This run uses the ASAP7 PDK with modified .lib files. The gates' delay, capacitance and power values were changed, so the results differ from those of the original ASAP7. The other PDK files (.lef, .gds, wire RC) are unchanged.

$ cat src/rtl/chi_seq_pkg.sv
// Shared constants, FSM encoding and row helper for the masked chi row sequencer.
package chi_seq_pkg;

    localparam int ROW_W     = 5;
    localparam int NSHARES   = 3;
    localparam int MAX_ROWS  = 32;
    localparam int MAX_VEC_W = ROW_W * MAX_ROWS;

    typedef enum logic [1:0] {
        IDLE  = 2'd0,
        FEED  = 2'd1,
        DRAIN = 2'd2,
        DONE  = 2'd3
    } seq_state_e;

    // Callers zero-extend their share vector to MAX_VEC_W so one helper serves any NROWS.
    function automatic logic [ROW_W-1:0] row_slice(input logic [MAX_VEC_W-1:0] vec, input int r);
        return vec[ROW_W*r +: ROW_W];
    endfunction

endpackage

$ cat src/rtl/chi_row_sequencer_if.sv
// Row-level link between the sequencer and the three-share chi core.
interface chi_row_sequencer_if
    import chi_seq_pkg::*;
();

    logic [ROW_W-1:0] chi_in1;
    logic [ROW_W-1:0] chi_in2;
    logic [ROW_W-1:0] chi_in3;
    logic [ROW_W-1:0] chi_out1;
    logic [ROW_W-1:0] chi_out2;
    logic [ROW_W-1:0] chi_out3;

    modport master (
        output chi_in1, chi_in2, chi_in3,
        input  chi_out1, chi_out2, chi_out3
    );

    modport slave (
        input  chi_in1, chi_in2, chi_in3,
        output chi_out1, chi_out2, chi_out3
    );

endinterface

$ cat src/rtl/chi_seq_delay.sv
// Shift register carrying {valid, row index} alongside the chi core pipeline.
module chi_seq_delay #(
    parameter int DEPTH = 1,
    parameter int IDX_W = 3
) (
    input  logic             clk,
    input  logic             rst,
    input  logic             feed_vld,
    input  logic [IDX_W-1:0] feed_idx,
    output logic             cap_vld,
    output logic [IDX_W-1:0] cap_idx
);

    logic             vld_p [DEPTH];
    logic [IDX_W-1:0] idx_p [DEPTH];

    always_ff @(posedge clk or posedge rst) begin
        if (rst) begin
            for (int i = 0; i < DEPTH; i++) begin
                vld_p[i] <= 1'b0;
                idx_p[i] <= '0;
            end
        end else begin
            vld_p[0] <= feed_vld;
            idx_p[0] <= feed_idx;
            for (int i = 1; i < DEPTH; i++) begin
                vld_p[i] <= vld_p[i-1];
                idx_p[i] <= idx_p[i-1];
            end
        end
    end

    assign cap_vld = vld_p[DEPTH-1];
    assign cap_idx = idx_p[DEPTH-1];

endmodule

$ cat src/rtl/chi_row_sequencer.sv
// Feeds a 3-share state row by row into the registered chi core and collects the result rows.
module chi_row_sequencer
    import chi_seq_pkg::*;
#(
    parameter int NROWS    = 5,
    parameter int CORE_LAT = 1
) (
    input  logic                   clk,
    input  logic                   rst_i,
    input  logic                   start_i,
    input  logic [ROW_W*NROWS-1:0] state1_i,
    input  logic [ROW_W*NROWS-1:0] state2_i,
    input  logic [ROW_W*NROWS-1:0] state3_i,
    chi_row_sequencer_if.master    chi,
    output logic [ROW_W*NROWS-1:0] state1_o,
    output logic [ROW_W*NROWS-1:0] state2_o,
    output logic [ROW_W*NROWS-1:0] state3_o,
    output logic                   busy_o,
    output logic                   done_o
);

    localparam int VEC_W = ROW_W * NROWS;
    localparam int RD_W  = $clog2(NROWS + 1);

    seq_state_e       state_q, state_d;
    logic [RD_W-1:0]  rd_q;
    logic [VEC_W-1:0] in1_q, in2_q, in3_q;
    logic [VEC_W-1:0] res1_q, res2_q, res3_q;
    logic             busy_q, done_q;
    logic             feeding, load;
    logic             cap_vld;
    logic [RD_W-1:0]  cap_idx;

    assign feeding = (state_q == FEED);
    assign load    = start_i && ((state_q == IDLE) || (state_q == DONE));

    always_comb begin
        state_d = state_q;
        case (state_q)
            IDLE:    if (start_i) state_d = FEED;
            FEED:    if (rd_q == RD_W'(NROWS - 1)) state_d = DRAIN;
            DRAIN:   if (cap_vld && (cap_idx == RD_W'(NROWS - 1))) state_d = DONE;
            DONE:    state_d = start_i ? FEED : IDLE;
            default: state_d = IDLE;
        endcase
    end

    always_ff @(posedge clk or posedge rst_i) begin
        if (rst_i) begin
            state_q <= IDLE;
            busy_q  <= 1'b0;
            done_q  <= 1'b0;
        end else begin
            state_q <= state_d;
            busy_q  <= (state_d == FEED) || (state_d == DRAIN);
            done_q  <= (state_d == DONE);
        end
    end

    // Share k is only ever muxed with share k; outside FEED the core sees zeros.
    always_comb begin
        chi.chi_in1 = '0;
        chi.chi_in2 = '0;
        chi.chi_in3 = '0;
        if (feeding) begin
            chi.chi_in1 = row_slice(MAX_VEC_W'(in1_q), int'(rd_q));
            chi.chi_in2 = row_slice(MAX_VEC_W'(in2_q), int'(rd_q));
            chi.chi_in3 = row_slice(MAX_VEC_W'(in3_q), int'(rd_q));
        end
    end

    chi_seq_delay #(
        .DEPTH (CORE_LAT),
        .IDX_W (RD_W)
    ) u_delay (
        .clk      (clk),
        .rst      (rst_i),
        .feed_vld (feeding),
        .feed_idx (rd_q),
        .cap_vld  (cap_vld),
        .cap_idx  (cap_idx)
    );

    // rd saturates at NROWS once the last row is issued, until the next load.
    always_ff @(posedge clk or posedge rst_i) begin
        if (rst_i) begin
            rd_q   <= '0;
            in1_q  <= '0;
            in2_q  <= '0;
            in3_q  <= '0;
            res1_q <= '0;
            res2_q <= '0;
            res3_q <= '0;
        end else begin
            if (load) begin
                rd_q  <= '0;
                in1_q <= state1_i;
                in2_q <= state2_i;
                in3_q <= state3_i;
            end else if (feeding && (rd_q != RD_W'(NROWS))) begin
                rd_q <= rd_q + RD_W'(1);
            end
            if (cap_vld) begin
                res1_q[ROW_W*int'(cap_idx) +: ROW_W] <= chi.chi_out1;
                res2_q[ROW_W*int'(cap_idx) +: ROW_W] <= chi.chi_out2;
                res3_q[ROW_W*int'(cap_idx) +: ROW_W] <= chi.chi_out3;
            end
        end
    end

    assign state1_o = res1_q;
    assign state2_o = res2_q;
    assign state3_o = res3_q;
    assign busy_o   = busy_q;
    assign done_o   = done_q;

endmodule

$ cat src/flat_wrapper.sv
// flat-port wrapper written by rule: the top's interface ports become plain ports
module chi_row_sequencer_flat import chi_seq_pkg::*;
#(
    parameter int NROWS    = 5,
    parameter int CORE_LAT = 1
)
  (clk, rst_i, start_i, state1_i, state2_i, state3_i, state1_o, state2_o, state3_o, busy_o, done_o, chi_chi_in1, chi_chi_in2, chi_chi_in3, chi_chi_out1, chi_chi_out2, chi_chi_out3);
  chi_row_sequencer_if chi_i ();
  input  logic clk;
  input  logic rst_i;
  input  logic start_i;
  input  logic [ROW_W*NROWS-1:0] state1_i;
  input  logic [ROW_W*NROWS-1:0] state2_i;
  input  logic [ROW_W*NROWS-1:0] state3_i;
  output logic [ROW_W*NROWS-1:0] state1_o;
  output logic [ROW_W*NROWS-1:0] state2_o;
  output logic [ROW_W*NROWS-1:0] state3_o;
  output logic busy_o;
  output logic done_o;
  output wire logic [$bits(chi_i.chi_in1)-1:0] chi_chi_in1;
  output wire logic [$bits(chi_i.chi_in2)-1:0] chi_chi_in2;
  output wire logic [$bits(chi_i.chi_in3)-1:0] chi_chi_in3;
  input wire logic [$bits(chi_i.chi_out1)-1:0] chi_chi_out1;
  input wire logic [$bits(chi_i.chi_out2)-1:0] chi_chi_out2;
  input wire logic [$bits(chi_i.chi_out3)-1:0] chi_chi_out3;
  assign chi_chi_in1 = chi_i.chi_in1;
  assign chi_chi_in2 = chi_i.chi_in2;
  assign chi_chi_in3 = chi_i.chi_in3;
  assign chi_i.chi_out1 = chi_chi_out1;
  assign chi_i.chi_out2 = chi_chi_out2;
  assign chi_i.chi_out3 = chi_chi_out3;
  chi_row_sequencer #(.NROWS(NROWS), .CORE_LAT(CORE_LAT)) u_core (.clk(clk), .rst_i(rst_i), .start_i(start_i), .state1_i(state1_i), .state2_i(state2_i), .state3_i(state3_i), .chi(chi_i), .state1_o(state1_o), .state2_o(state2_o), .state3_o(state3_o), .busy_o(busy_o), .done_o(done_o));
endmodule
$ cat config.mk
export PLATFORM = asap7
export DESIGN_NAME = chi_row_sequencer_flat
export DESIGN_NICKNAME = d
export VERILOG_FILES = /design/src/rtl/chi_seq_pkg.sv /design/src/rtl/chi_row_sequencer_if.sv /design/src/rtl/chi_seq_delay.sv /design/src/rtl/chi_row_sequencer.sv /design/src/flat_wrapper.sv
export SDC_FILE = /design/constraint.sdc
export NUM_CORES = 1
export LEC_CHECK = 0
export ABC_AREA = 1
export BUFFER_PORTS_ARGS = -buffer_cell BUFx2_ASAP7_75t_R
export CORE_MARGIN = 1.2
export CORE_UTILIZATION = 56
export CORNER = TC
export DETAILED_ROUTE_END_ITERATION = 10
export GPL_TIMING_DRIVEN = 1
export PLACE_DENSITY_LB_ADDON = 0.08
export RECOVER_POWER = 100
export SLEW_MARGIN = 15
export SYNTH_ARGS = -nofsm -noshare
export SYNTH_HDL_FRONTEND = slang
export SYNTH_SLANG_ARGS = --single-unit
export TC_NLDM_LIB_FILES = /design/modified/asap7sc7p5t_AO_RVT_TT_nldm_211120.lib /design/modified/asap7sc7p5t_INVBUF_RVT_TT_nldm_220122.lib /design/modified/asap7sc7p5t_OA_RVT_TT_nldm_211120.lib /design/modified/asap7sc7p5t_SIMPLE_RVT_TT_nldm_211120.lib /design/modified/asap7sc7p5t_SEQ_RVT_TT_nldm_220123.lib
$ cat constraint.sdc
# times in ps, capacitances in fF
create_clock -name clk -period 240 [get_ports clk]
set_input_delay 12 -clock clk [delete_from_list [all_inputs] [get_ports clk]]
set_output_delay 12 -clock clk [all_outputs]
set_load 5 [all_outputs]
$ cat asap7_excerpts/config.mk
# From asap7/config.mk (excerpt)
# A value set with ?= is a default, which the design's own settings replace.
export DONT_USE_CELLS          = *x1p*_ASAP7* *xp*_ASAP7*
export DONT_USE_CELLS          += SDF* ICG*
export PLACE_DENSITY ?= 0.60
export MIN_ROUTING_LAYER       ?= M2
export MIN_CLK_ROUTING_LAYER   ?= M4
export MAX_ROUTING_LAYER       ?= M7
$ cat asap7_excerpts/tech.lef
# From asap7/lef/asap7_tech_1x_201209.lef (excerpt)
LAYER M2
  TYPE ROUTING ;
  DIRECTION HORIZONTAL ;
  WIDTH 0.018 ;
  PITCH 0.045 0.036 ;
END M2
LAYER M3
  TYPE ROUTING ;
  DIRECTION VERTICAL ;
  PITCH 0.036 ;
  WIDTH 0.018 ;
END M3
LAYER M4
  TYPE ROUTING ;
  DIRECTION HORIZONTAL ;
  PITCH 0.048 ;
  WIDTH 0.024 ;
END M4
LAYER M5
  TYPE ROUTING ;
  DIRECTION VERTICAL ;
  PITCH 0.048 ;
  WIDTH 0.024 ;
END M5
LAYER M6
  TYPE ROUTING ;
  DIRECTION HORIZONTAL ;
  PITCH 0.064 ;
  WIDTH 0.032 ;
END M6
LAYER M7
  TYPE ROUTING ;
  DIRECTION VERTICAL ;
  PITCH 0.064 ;
  WIDTH 0.032 ;
  TYPE ROUTING ;
  DIRECTION VERTICAL ;
END M7
# From asap7/lef/asap7sc7p5t_28_R_1x_220121a.lef (excerpt)
SITE asap7sc7p5t
  CLASS CORE ;
  SIZE 0.054 BY 0.270 ;
END asap7sc7p5t
$ cat asap7_excerpts/setRC.tcl
# From asap7/setRC.tcl (excerpt)
# kohm/um and fF/um, for estimates until the routed wires are extracted.
set_layer_rc -layer M2 -resistance 4.62311E-02 -capacitance 1.84542E-01
set_layer_rc -layer M3 -resistance 3.63251E-02 -capacitance 1.53955E-01
set_layer_rc -layer M4 -resistance 2.03083E-02 -capacitance 1.89434E-01
set_layer_rc -layer M5 -resistance 1.93005E-02 -capacitance 1.71593E-01
set_layer_rc -layer M6 -resistance 1.18619E-02 -capacitance 1.76146E-01
set_layer_rc -layer M7 -resistance 1.25311E-02 -capacitance 1.47030E-01
set_wire_rc -signal -resistance 3.23151E-02 -capacitance 1.73323E-01
set_wire_rc -clock -resistance 5.13971E-02 -capacitance 1.44549E-01
$ cat asap7_excerpts/modified/cells.lib
/* Modified .lib (not the original ASAP7 values) */
/* Excerpt of the modified library that the flow read. It holds, for a selection of cell families,
   the type with the most instances after synthesis. It also covers part of the worst setup path
   after synthesis. Some of that path's arcs have their delay table, with only the index points near
   the path's slews and loads. Further tables are examples, with their first few index points only.
   All files have the units and conditions of the first. Everything else is left out. */
/* /design/modified/asap7sc7p5t_AO_RVT_TT_nldm_211120.lib (modified) */
library (asap7sc7p5t_AO_RVT_TT_nldm_211120) {
  delay_model : table_lookup;
  capacitive_load_unit (1,ff);
  leakage_power_unit : "1pW";
  time_unit : "1ps";
  voltage_unit : "1V";
  input_threshold_pct_fall : 50;
  input_threshold_pct_rise : 50;
  nom_voltage : 0.7;
  output_threshold_pct_fall : 50;
  output_threshold_pct_rise : 50;
  slew_lower_threshold_pct_fall : 10;
  slew_lower_threshold_pct_rise : 10;
  slew_upper_threshold_pct_fall : 90;
  slew_upper_threshold_pct_rise : 90;
  lu_table_template (delay_template_7x7_x1) {
    variable_1 : input_net_transition;
    variable_2 : total_output_net_capacitance;
  }
  cell (AO21x1_ASAP7_75t_R) {
    area : 0.08748;
    leakage_power () {
      value : 127.4;
    }
    pin (Y) {
      direction : output;
      function : "(A1 * A2) + (B)";
      max_capacitance : 46.08;
      timing () {
        related_pin : "A1";
        timing_sense : positive_unate;
        timing_type : combinational;
        cell_rise (delay_template_7x7_x1) {
          index_1 ("5, 10");
          index_2 ("0.72, 1.44");
          values ( \
            "13.6311, 16.3065", \
            "14.5368, 17.211" \
          );
        }
      }
    }
    pin (A1) {
      direction : input;
      capacitance : 0.383657;
    }
    pin (A2) {
      direction : input;
      capacitance : 0.393314;
    }
    pin (B) {
      direction : input;
      capacitance : 0.393809;
    }
  }
}
/* /design/modified/asap7sc7p5t_INVBUF_RVT_TT_nldm_220122.lib (modified) */
library (asap7sc7p5t_INVBUF_RVT_TT_nldm_211120) {
  lu_table_template (delay_template_7x7_x1) {
    variable_1 : input_net_transition;
    variable_2 : total_output_net_capacitance;
  }
  cell (BUFx12f_ASAP7_75t_R) {
    area : 0.26244;
    pin (Y) {
      direction : output;
      function : "A";
      max_capacitance : 368.64;
      timing () {
        related_pin : "A";
        timing_sense : positive_unate;
        timing_type : combinational;
        cell_rise (delay_template_7x7_x1) {
          index_1 ("5, 10");
          index_2 ("11.52, 23.04");
          values ( \
            "12.7981, 16.0358", \
            "14.0738, 17.3149" \
          );
        }
      }
    }
    pin (A) {
      direction : input;
      capacitance : 2.22574;
    }
  }
  cell (BUFx2_ASAP7_75t_R) {
    area : 0.0729;
    leakage_power () {
      value : 285.13;
    }
    pin (Y) {
      direction : output;
      function : "A";
      max_capacitance : 92.16;
    }
    pin (A) {
      direction : input;
      capacitance : 0.507565;
    }
  }
  cell (INVx1_ASAP7_75t_R) {
    area : 0.04374;
    leakage_power () {
      value : 54.2283;
    }
    pin (Y) {
      direction : output;
      function : "!A";
      max_capacitance : 46.08;
    }
    pin (A) {
      direction : input;
      capacitance : 0.52074;
    }
  }
  cell (INVx4_ASAP7_75t_R) {
    area : 0.08748;
    pin (Y) {
      direction : output;
      function : "!A";
      max_capacitance : 184.32;
      timing () {
        related_pin : "A";
        timing_sense : negative_unate;
        timing_type : combinational;
        cell_rise (delay_template_7x7_x1) {
          index_1 ("5, 10, 20");
          index_2 ("2.88, 5.76");
          values ( \
            "3.80134, 5.50545", \
            "4.85546, 6.55551", \
            "6.46213, 8.67077" \
          );
        }
      }
    }
    pin (A) {
      direction : input;
      capacitance : 1.96262;
    }
  }
}
/* /design/modified/asap7sc7p5t_OA_RVT_TT_nldm_211120.lib (modified) */
library (asap7sc7p5t_OA_RVT_TT_nldm_211120) {
  lu_table_template (delay_template_7x7_x1) {
    variable_1 : input_net_transition;
    variable_2 : total_output_net_capacitance;
  }
  power_lut_template (power_template_7x7_x1) {
    variable_1 : input_transition_time;
    variable_2 : total_output_net_capacitance;
  }
  cell (OA21x2_ASAP7_75t_R) {
    area : 0.10206;
    leakage_power () {
      value : 261.398;
    }
    pin (Y) {
      direction : output;
      function : "(A1 * B) + (A2 * B)";
      max_capacitance : 92.16;
      timing () {
        related_pin : "A1";
        timing_sense : positive_unate;
        timing_type : combinational;
        cell_rise (delay_template_7x7_x1) {
          index_1 ("5, 10, 20");
          index_2 ("1.44, 2.88");
          values ( \
            "11.9899, 14.0862", \
            "12.8544, 14.9493", \
            "14.7361, 16.7992" \
          );
        }
      }
      internal_power () {
        related_pin : "B";
        when : "(!A1 * A2)";
        rise_power (power_template_7x7_x1) {
          index_1 ("5, 10");
          index_2 ("1.44, 2.88, 5.76");
          values ( \
            "0.281476, 0.295079, 0.308879", \
            "0.275476, 0.288668, 0.302821" \
          );
        }
      }
    }
    pin (A1) {
      direction : input;
      capacitance : 0.404919;
    }
    pin (A2) {
      direction : input;
      capacitance : 0.42697;
    }
    pin (B) {
      direction : input;
      capacitance : 0.418037;
    }
  }
}
/* /design/modified/asap7sc7p5t_SIMPLE_RVT_TT_nldm_211120.lib (modified) */
library (asap7sc7p5t_SIMPLE_RVT_TT_nldm_211120) {
  lu_table_template (delay_template_7x7_x1) {
    variable_1 : input_net_transition;
    variable_2 : total_output_net_capacitance;
  }
  power_lut_template (power_template_7x7_x1) {
    variable_1 : input_transition_time;
    variable_2 : total_output_net_capacitance;
  }
  cell (AND2x2_ASAP7_75t_R) {
    area : 0.08748;
    leakage_power () {
      value : 250.143;
    }
    pin (Y) {
      direction : output;
      function : "(A * B)";
      max_capacitance : 92.16;
      timing () {
        related_pin : "A";
        timing_sense : positive_unate;
        timing_type : combinational;
        cell_rise (delay_template_7x7_x1) {
          index_1 ("5, 10");
          index_2 ("1.44, 2.88, 5.76");
          values ( \
            "13.3427, 15.8031, 20.0777", \
            "14.1744, 16.6274, 20.9185" \
          );
        }
      }
    }
    pin (A) {
      direction : input;
      capacitance : 0.357661;
    }
    pin (B) {
      direction : input;
      capacitance : 0.389478;
    }
  }
  cell (NAND2x1_ASAP7_75t_R) {
    area : 0.08748;
    leakage_power () {
      value : 129.554;
    }
    pin (Y) {
      direction : output;
      function : "(!A) + (!B)";
      max_capacitance : 46.08;
      internal_power () {
        related_pin : "B";
        rise_power (power_template_7x7_x1) {
          index_1 ("5, 10");
          index_2 ("0.72, 1.44, 2.88");
          values ( \
            "0.343194, 0.356846, 0.367903", \
            "0.329693, 0.340389, 0.352761" \
          );
        }
      }
    }
    pin (A) {
      direction : input;
      capacitance : 1.00008;
    }
    pin (B) {
      direction : input;
      capacitance : 1.00023;
    }
  }
  cell (NAND2x2_ASAP7_75t_R) {
    area : 0.1458;
    pin (Y) {
      direction : output;
      function : "(!A) + (!B)";
      max_capacitance : 92.16;
      timing () {
        related_pin : "B";
        timing_sense : negative_unate;
        timing_type : combinational;
        cell_fall (delay_template_7x7_x1) {
          index_1 ("5, 10, 20");
          index_2 ("2.88, 5.76, 11.52");
          values ( \
            "4.58548, 6.75896, 11.0636", \
            "5.44398, 7.63469, 11.9394", \
            "6.90279, 9.29822, 13.5619" \
          );
        }
      }
    }
    pin (A) {
      direction : input;
      capacitance : 1.94127;
    }
    pin (B) {
      direction : input;
      capacitance : 2.05992;
    }
  }
  cell (NOR2x1_ASAP7_75t_R) {
    area : 0.08748;
    leakage_power () {
      value : 86.1659;
    }
    pin (Y) {
      direction : output;
      function : "(!A * !B)";
      max_capacitance : 46.08;
    }
    pin (A) {
      direction : input;
      capacitance : 0.961306;
    }
    pin (B) {
      direction : input;
      capacitance : 0.976493;
    }
  }
  cell (NOR2x2_ASAP7_75t_R) {
    area : 0.1458;
    pin (Y) {
      direction : output;
      function : "(!A * !B)";
      max_capacitance : 92.16;
      timing () {
        related_pin : "B";
        timing_sense : negative_unate;
        timing_type : combinational;
        cell_fall (delay_template_7x7_x1) {
          index_1 ("10, 20");
          index_2 ("1.44, 2.88, 5.76");
          values ( \
            "4.86226, 6.16369, 8.74521", \
            "6.25601, 7.92085, 10.6088" \
          );
        }
      }
    }
    pin (A) {
      direction : input;
      capacitance : 1.85356;
    }
    pin (B) {
      direction : input;
      capacitance : 1.9688;
    }
  }
  cell (OR3x1_ASAP7_75t_R) {
    area : 0.08748;
    leakage_power () {
      value : 200.537;
    }
    pin (Y) {
      direction : output;
      function : "(A) + (B) + (C)";
      max_capacitance : 46.08;
      timing () {
        related_pin : "A";
        timing_sense : positive_unate;
        timing_type : combinational;
        cell_rise (delay_template_7x7_x1) {
          index_1 ("5, 10, 20");
          index_2 ("0.72, 1.44");
          values ( \
            "6.38626, 7.8552", \
            "7.19059, 8.65675", \
            "8.57059, 10.0403" \
          );
        }
      }
    }
    pin (A) {
      direction : input;
      capacitance : 0.425886;
    }
    pin (B) {
      direction : input;
      capacitance : 0.398205;
    }
    pin (C) {
      direction : input;
      capacitance : 0.398411;
    }
  }
  cell (TIEHIx1_ASAP7_75t_R) {
    area : 0.04374;
    leakage_power () {
      value : 0.982053;
    }
    pin (H) {
      direction : output;
      function : "1";
    }
  }
}
/* /design/modified/asap7sc7p5t_SEQ_RVT_TT_nldm_220123.lib (modified) */
library (asap7sc7p5t_SEQ_RVT_TT_nldm_220123) {
  lu_table_template (delay_template_7x7) {
    variable_1 : input_net_transition;
    variable_2 : total_output_net_capacitance;
  }
  power_lut_template (passive_power_template_7x1) {
    variable_1 : input_transition_time;
  }
  cell (DFFASRHQNx1_ASAP7_75t_R) {
    area : 0.37908;
    leakage_power () {
      value : 429.947;
    }
    pin (QN) {
      direction : output;
      function : "IQN";
      max_capacitance : 46.08;
      timing () {
        related_pin : "CLK";
        timing_sense : non_unate;
        timing_type : rising_edge;
        cell_fall (delay_template_7x7) {
          index_1 ("5, 10");
          index_2 ("2.88, 5.76, 11.52");
          values ( \
            "35.6245, 42.742, 54.1978", \
            "36.5411, 43.6585, 55.1168" \
          );
        }
      }
    }
    pin (CLK) {
      direction : input;
      capacitance : 0.310142;
      internal_power () {
        when : "(!D * !RESETN * !SETN * !QN)";
        rise_power (passive_power_template_7x1) {
          index_1 ("5, 10");
          values ( \
            "0.464604, 0.459548" \
          );
        }
      }
    }
    pin (D) {
      direction : input;
      capacitance : 0.376325;
    }
    pin (RESETN) {
      direction : input;
      capacitance : 0.495659;
    }
    pin (SETN) {
      direction : input;
      capacitance : 0.723232;
    }
    ff (IQN,IQNN) {
      clear : "!SETN";
      clocked_on : "CLK";
      next_state : "!D";
      preset : "!RESETN";
    }
  }
}
Results with the modified .lib:
Cells and area after synthesis, for the excerpt's cell types
instances and area
  cell type         number  total area (um^2)
  INVx1             165     7.217
  DFFASRHQNx1       161     61.032
  NAND2x1           101     8.835
  BUFx2             100     7.290
  NOR2x1            84      7.348
  AO21x1            76      6.648
  OA21x2            75      7.654
  OR3x1             4       0.350
  BUFx12f           3       0.787
  NAND2x2           1       0.146
  NOR2x2            1       0.146
  AND2x2            1       0.087
  INVx4             1       0.087
  TIEHIx1           1       0.044
  other types (12)  159     17.890
  all cells         933     125.563

Worst setup path after synthesis, arc by arc
No wires, ideal clock.

launch
  path type = register -> register
  clock arrival at the launching flip-flop = 0.0 ps

arcs
  cell type    pins     edge in and out  input transition (ps)  fanout  load capacitance (fF)  cell delay (ps)
  DFFASRHQNx1  CLK->QN  rise->fall       0.0                    4       3.30                   35.8
  NAND2x1      B->Y     fall->rise       21.6                   2       2.88                   12.1
  NOR2x2       B->Y     rise->fall       17.1                   2       2.29                   6.8
  INVx3        A->Y     fall->rise       7.1                    3       4.33                   6.0
  NAND2x2      B->Y     rise->fall       8.6                    3       3.32                   5.5
  INVx4        A->Y     fall->rise       7.6                    7       5.72                   6.0
  BUFx12f      A->Y     rise->rise       8.5                    10      12.90                  14.1
  BUFx3        A->Y     rise->rise       10.9                   10      3.99                   15.4
  OA21x2       A1->Y    rise->rise       11.5                   1       1.14                   12.7
  BUFx6f       A->Y     rise->rise       6.3                    1       0.38                   9.4

end of the path
  arrival time = 123.8 ps
  data required time = 230.5 ps
  path slack = 106.7 ps

Results with the modified .lib:
==> flow_summary.toml <==
[yosys]
ys_seq_area_frac = 0.4861
synthCells = 933
synth_area_sq_um = 125.6
synth_seq_cells = 161
syn_avg_cell_area_sq_um = 0.1346
yosys_warnings = 1
synth_cell_types = 26

[critical_path]
worst_setup_path_end_kind = "flip-flop"
critPathLaunchType = "flip-flop"
r2r_slack_ps = 6
required_ps = 285
critPathTopFamily = "buffers and inverters"
critPathBufInv = 4
r2r_cells = 8
crit_slowest_cell = "INVx2"
critPathMaxFanout = 62
arrival_ps = 280
crit_chain = "NOR2x1, NAND2x1, BUFx2, NAND2x1, INVx2, BUFx3, OA21x2, BUFx2"
r2r-start = "u_core.state_q[1]"
worstSetupPathType = "flip-flop to flip-flop"
cp_slowest_stage_delay_ps = 49
worst_r2r_endpoint = "u_core.in3_q[11]"

[detailed_routing]
routed.top_layer = "M5"
wl_m3_um = 1259
wl_per_cell_um = 1.698
m4_length_um = 257
via_per_inst = 5.932
wl_um = 2516
vias = 8791
drc = 0
wl_m2_um = 900
drtIter0Drc = 200
first_pass_iters = 4
ant_nets = 0

[timing]
finalHoldViolCount = 0
fin_setup_tns_ps = 0
rsz0062_at_grt = "no"
setup_viol_count_final = 0
skew_ps = 3.493
post-route-period-util = 0.9764
hold_ws_ps = 2.661
relSlewSlack = 0.4668
tightest_slew_ps = 170.6
period_needed_ps = 234.3
final_max_slew_viol_count = 0
fmax_mhz = 4267

[clock_tree]
cts_tree = "done"
clockBufferDepth = 2
clk_pin_slew_worst_paths_ps = 10
clk_latency_ps = 56
cts_made_buffers = 17
postCtsSetupBuffers = 0
cts_root_buf = "BUFx4"
cts.sinks = 161
htreeDepth = 4

[die]
core.rowCount = 54
initial_utilization = 0.5778
ios = 185
core_sq_um = 217.3
die_h_um = 17.37
die_area_sq_um = 301.8
die_x_um = 17.37

[cells_and_area]
multi_input_area_sq_um = 39.85
area_delta_synth_final_pct = 24.14
regArea_sq_um = 61.03
fillers = 1236
drive_gt1_frac = 0.4134
fin_nets = 1455
mostFrequentLayoutCells = "BUFx2, INVx1, DFFASRHQNx1, TIEHIx1, NAND2x1"
final_common_cell = "BUFx2"
antenna_cells = 0

[min_path]
hold_depth = 5
worstHoldStart = "chi_chi_out1[0]"
min_to = "u_core.state1_o[10]"
hp-class = "input port to flip-flop"

[run]
maxCapViolCount = 0

[global_routing]
grt.overflow.total = 0
grt_pass1_vias = 8352
grt_usage = 0.1031
grt_pass1_wl_um = 4049
grt_max_degree = 65

[placement]
dp_hpwl_um = 1679
gp_congestion = 0.5465
port_buffers = 184

[power_and_ir_drop]
power-per-cell-area_mw_per_mm2 = 39240
p_leak_uw = 0.1693
peakVddDrop_v = 0.01181

[status]
run_status = "complete, no violations"
## sequential cells by signal (all words and copies together) (netlist names)
name / count
u_core.state3_o: 25
u_core.state2_o: 25
u_core.in2_q: 25
u_core.rd_q: 3
u_core.in1_q: 25
u_core.u_delay.cap_vld: 1
u_core.in3_q: 25
u_core.done_o: 1
u_core.state_q: 2
u_core.state1_o: 25
u_core.busy_o: 1
u_core.u_delay.cap_idx: 3
## through the flow
stage                     setup slack [ps]  total power (uW)  utilization  instances  instance area [sq um]
after floorplan                      57.64              5430            -       1093                  132.6
after global routing                 6.572              6290       0.7173       1482                  155.9
after CTS                            7.140              6125       0.7187       1482                  156.2
after detailed placement             66.94              5223       0.6129       1206                  133.2
after global placement               69.76              5202       0.6129       1206                  133.2
final                                5.668              6116       0.7173       1482                  155.9
## synth_stat cells, drive strengths merged
master | n | area [sq um]
OR3 | 4 | 0.3499
INV | 168 | 7.436
OAI21 | 34 | 3.966
NOR3 | 1 | 0.1604
BUF | 190 | 17.20
AOI22 | 15 | 2.187
DFFASRHQN | 161 | 61.03
NAND2 | 102 | 8.981
NOR2 | 85 | 7.494
AO21 | 76 | 6.648
OR4 | 2 | 0.2041
OA211 | 15 | 1.750
NAND3 | 1 | 0.1604
AND2 | 1 | 0.08748
AOI21 | 1 | 0.1166
OR2 | 1 | 0.08748
TIEHI | 1 | 0.04374
OA21 | 75 | 7.655
## logic make-up (layout without fill, tap and decap cells)
family,Yosys count,count (layout),share of synthesized area
compound gates,216,216,0.1778
other cells,1,161,0.0003484
simple gates,197,197,0.1396
buf+inv,358,639,0.1962
flops,161,161,0.4861
## cell type report
type                    instances  area share
well taps                     108     0.02020
multi-input cells             413      0.2556
inverters                     168     0.04752
clock inverters                12    0.008699
flip-flops and latches        161      0.3915
clock buffers                  19     0.02423
tie cells                     161     0.04518
repair buffers                440      0.2070
## timing repair
item                                   4_1_cts  5_1_grt
setup endpoints to repair                    0       13
endpoints found under the hold margin      197        0
hold buffers                               245        0
gates resized for setup                      0        2
## layer usage
layer / GRT usage / up-vias
M1: - / 3403
M2: 0.2299 / 4736
M3: 0.2117 / 547
M4: 0.03297 / 105
M5: 0.03040 / 0
M6: 0 / 0
M7: 0 / -
## how the worst max path moves through the flow
stage | cells after the start | startpoint | slack (ps) | endpoint
5_1_grt | 8 | u_core.state_q[1] | 7 | u_core.in2_q[3]
3_3_place_gp | 8 | u_core.rd_q[0] | 70 | chi_chi_in2[3]
4_1_cts | 7 | u_core.rd_q[1] | 7 | chi_chi_in1[3]
3_5_place_dp | 8 | u_core.rd_q[0] | 67 | chi_chi_in2[0]
2_1_floorplan | 1 | rst_i | 58 | u_core.busy_o
6_report | 8 | u_core.state_q[1] | 6 | u_core.in3_q[11]
## tightest hold or removal path: cells and delay by family
kind                   cells  cell delay [ps]
AND/OR/NAND/NOR            1                6
AO/OA/AOI/OAI              1               10
buffers and inverters      3               30
## power by group
| group | switching, uW | internal, uW |
|---|---|---|
| Combinational | 1300 | 1550 |
| Sequential | 206 | 2420 |
| Clock | 262 | 377 |
No activity file was read; power rests on OpenSTA's default activity.
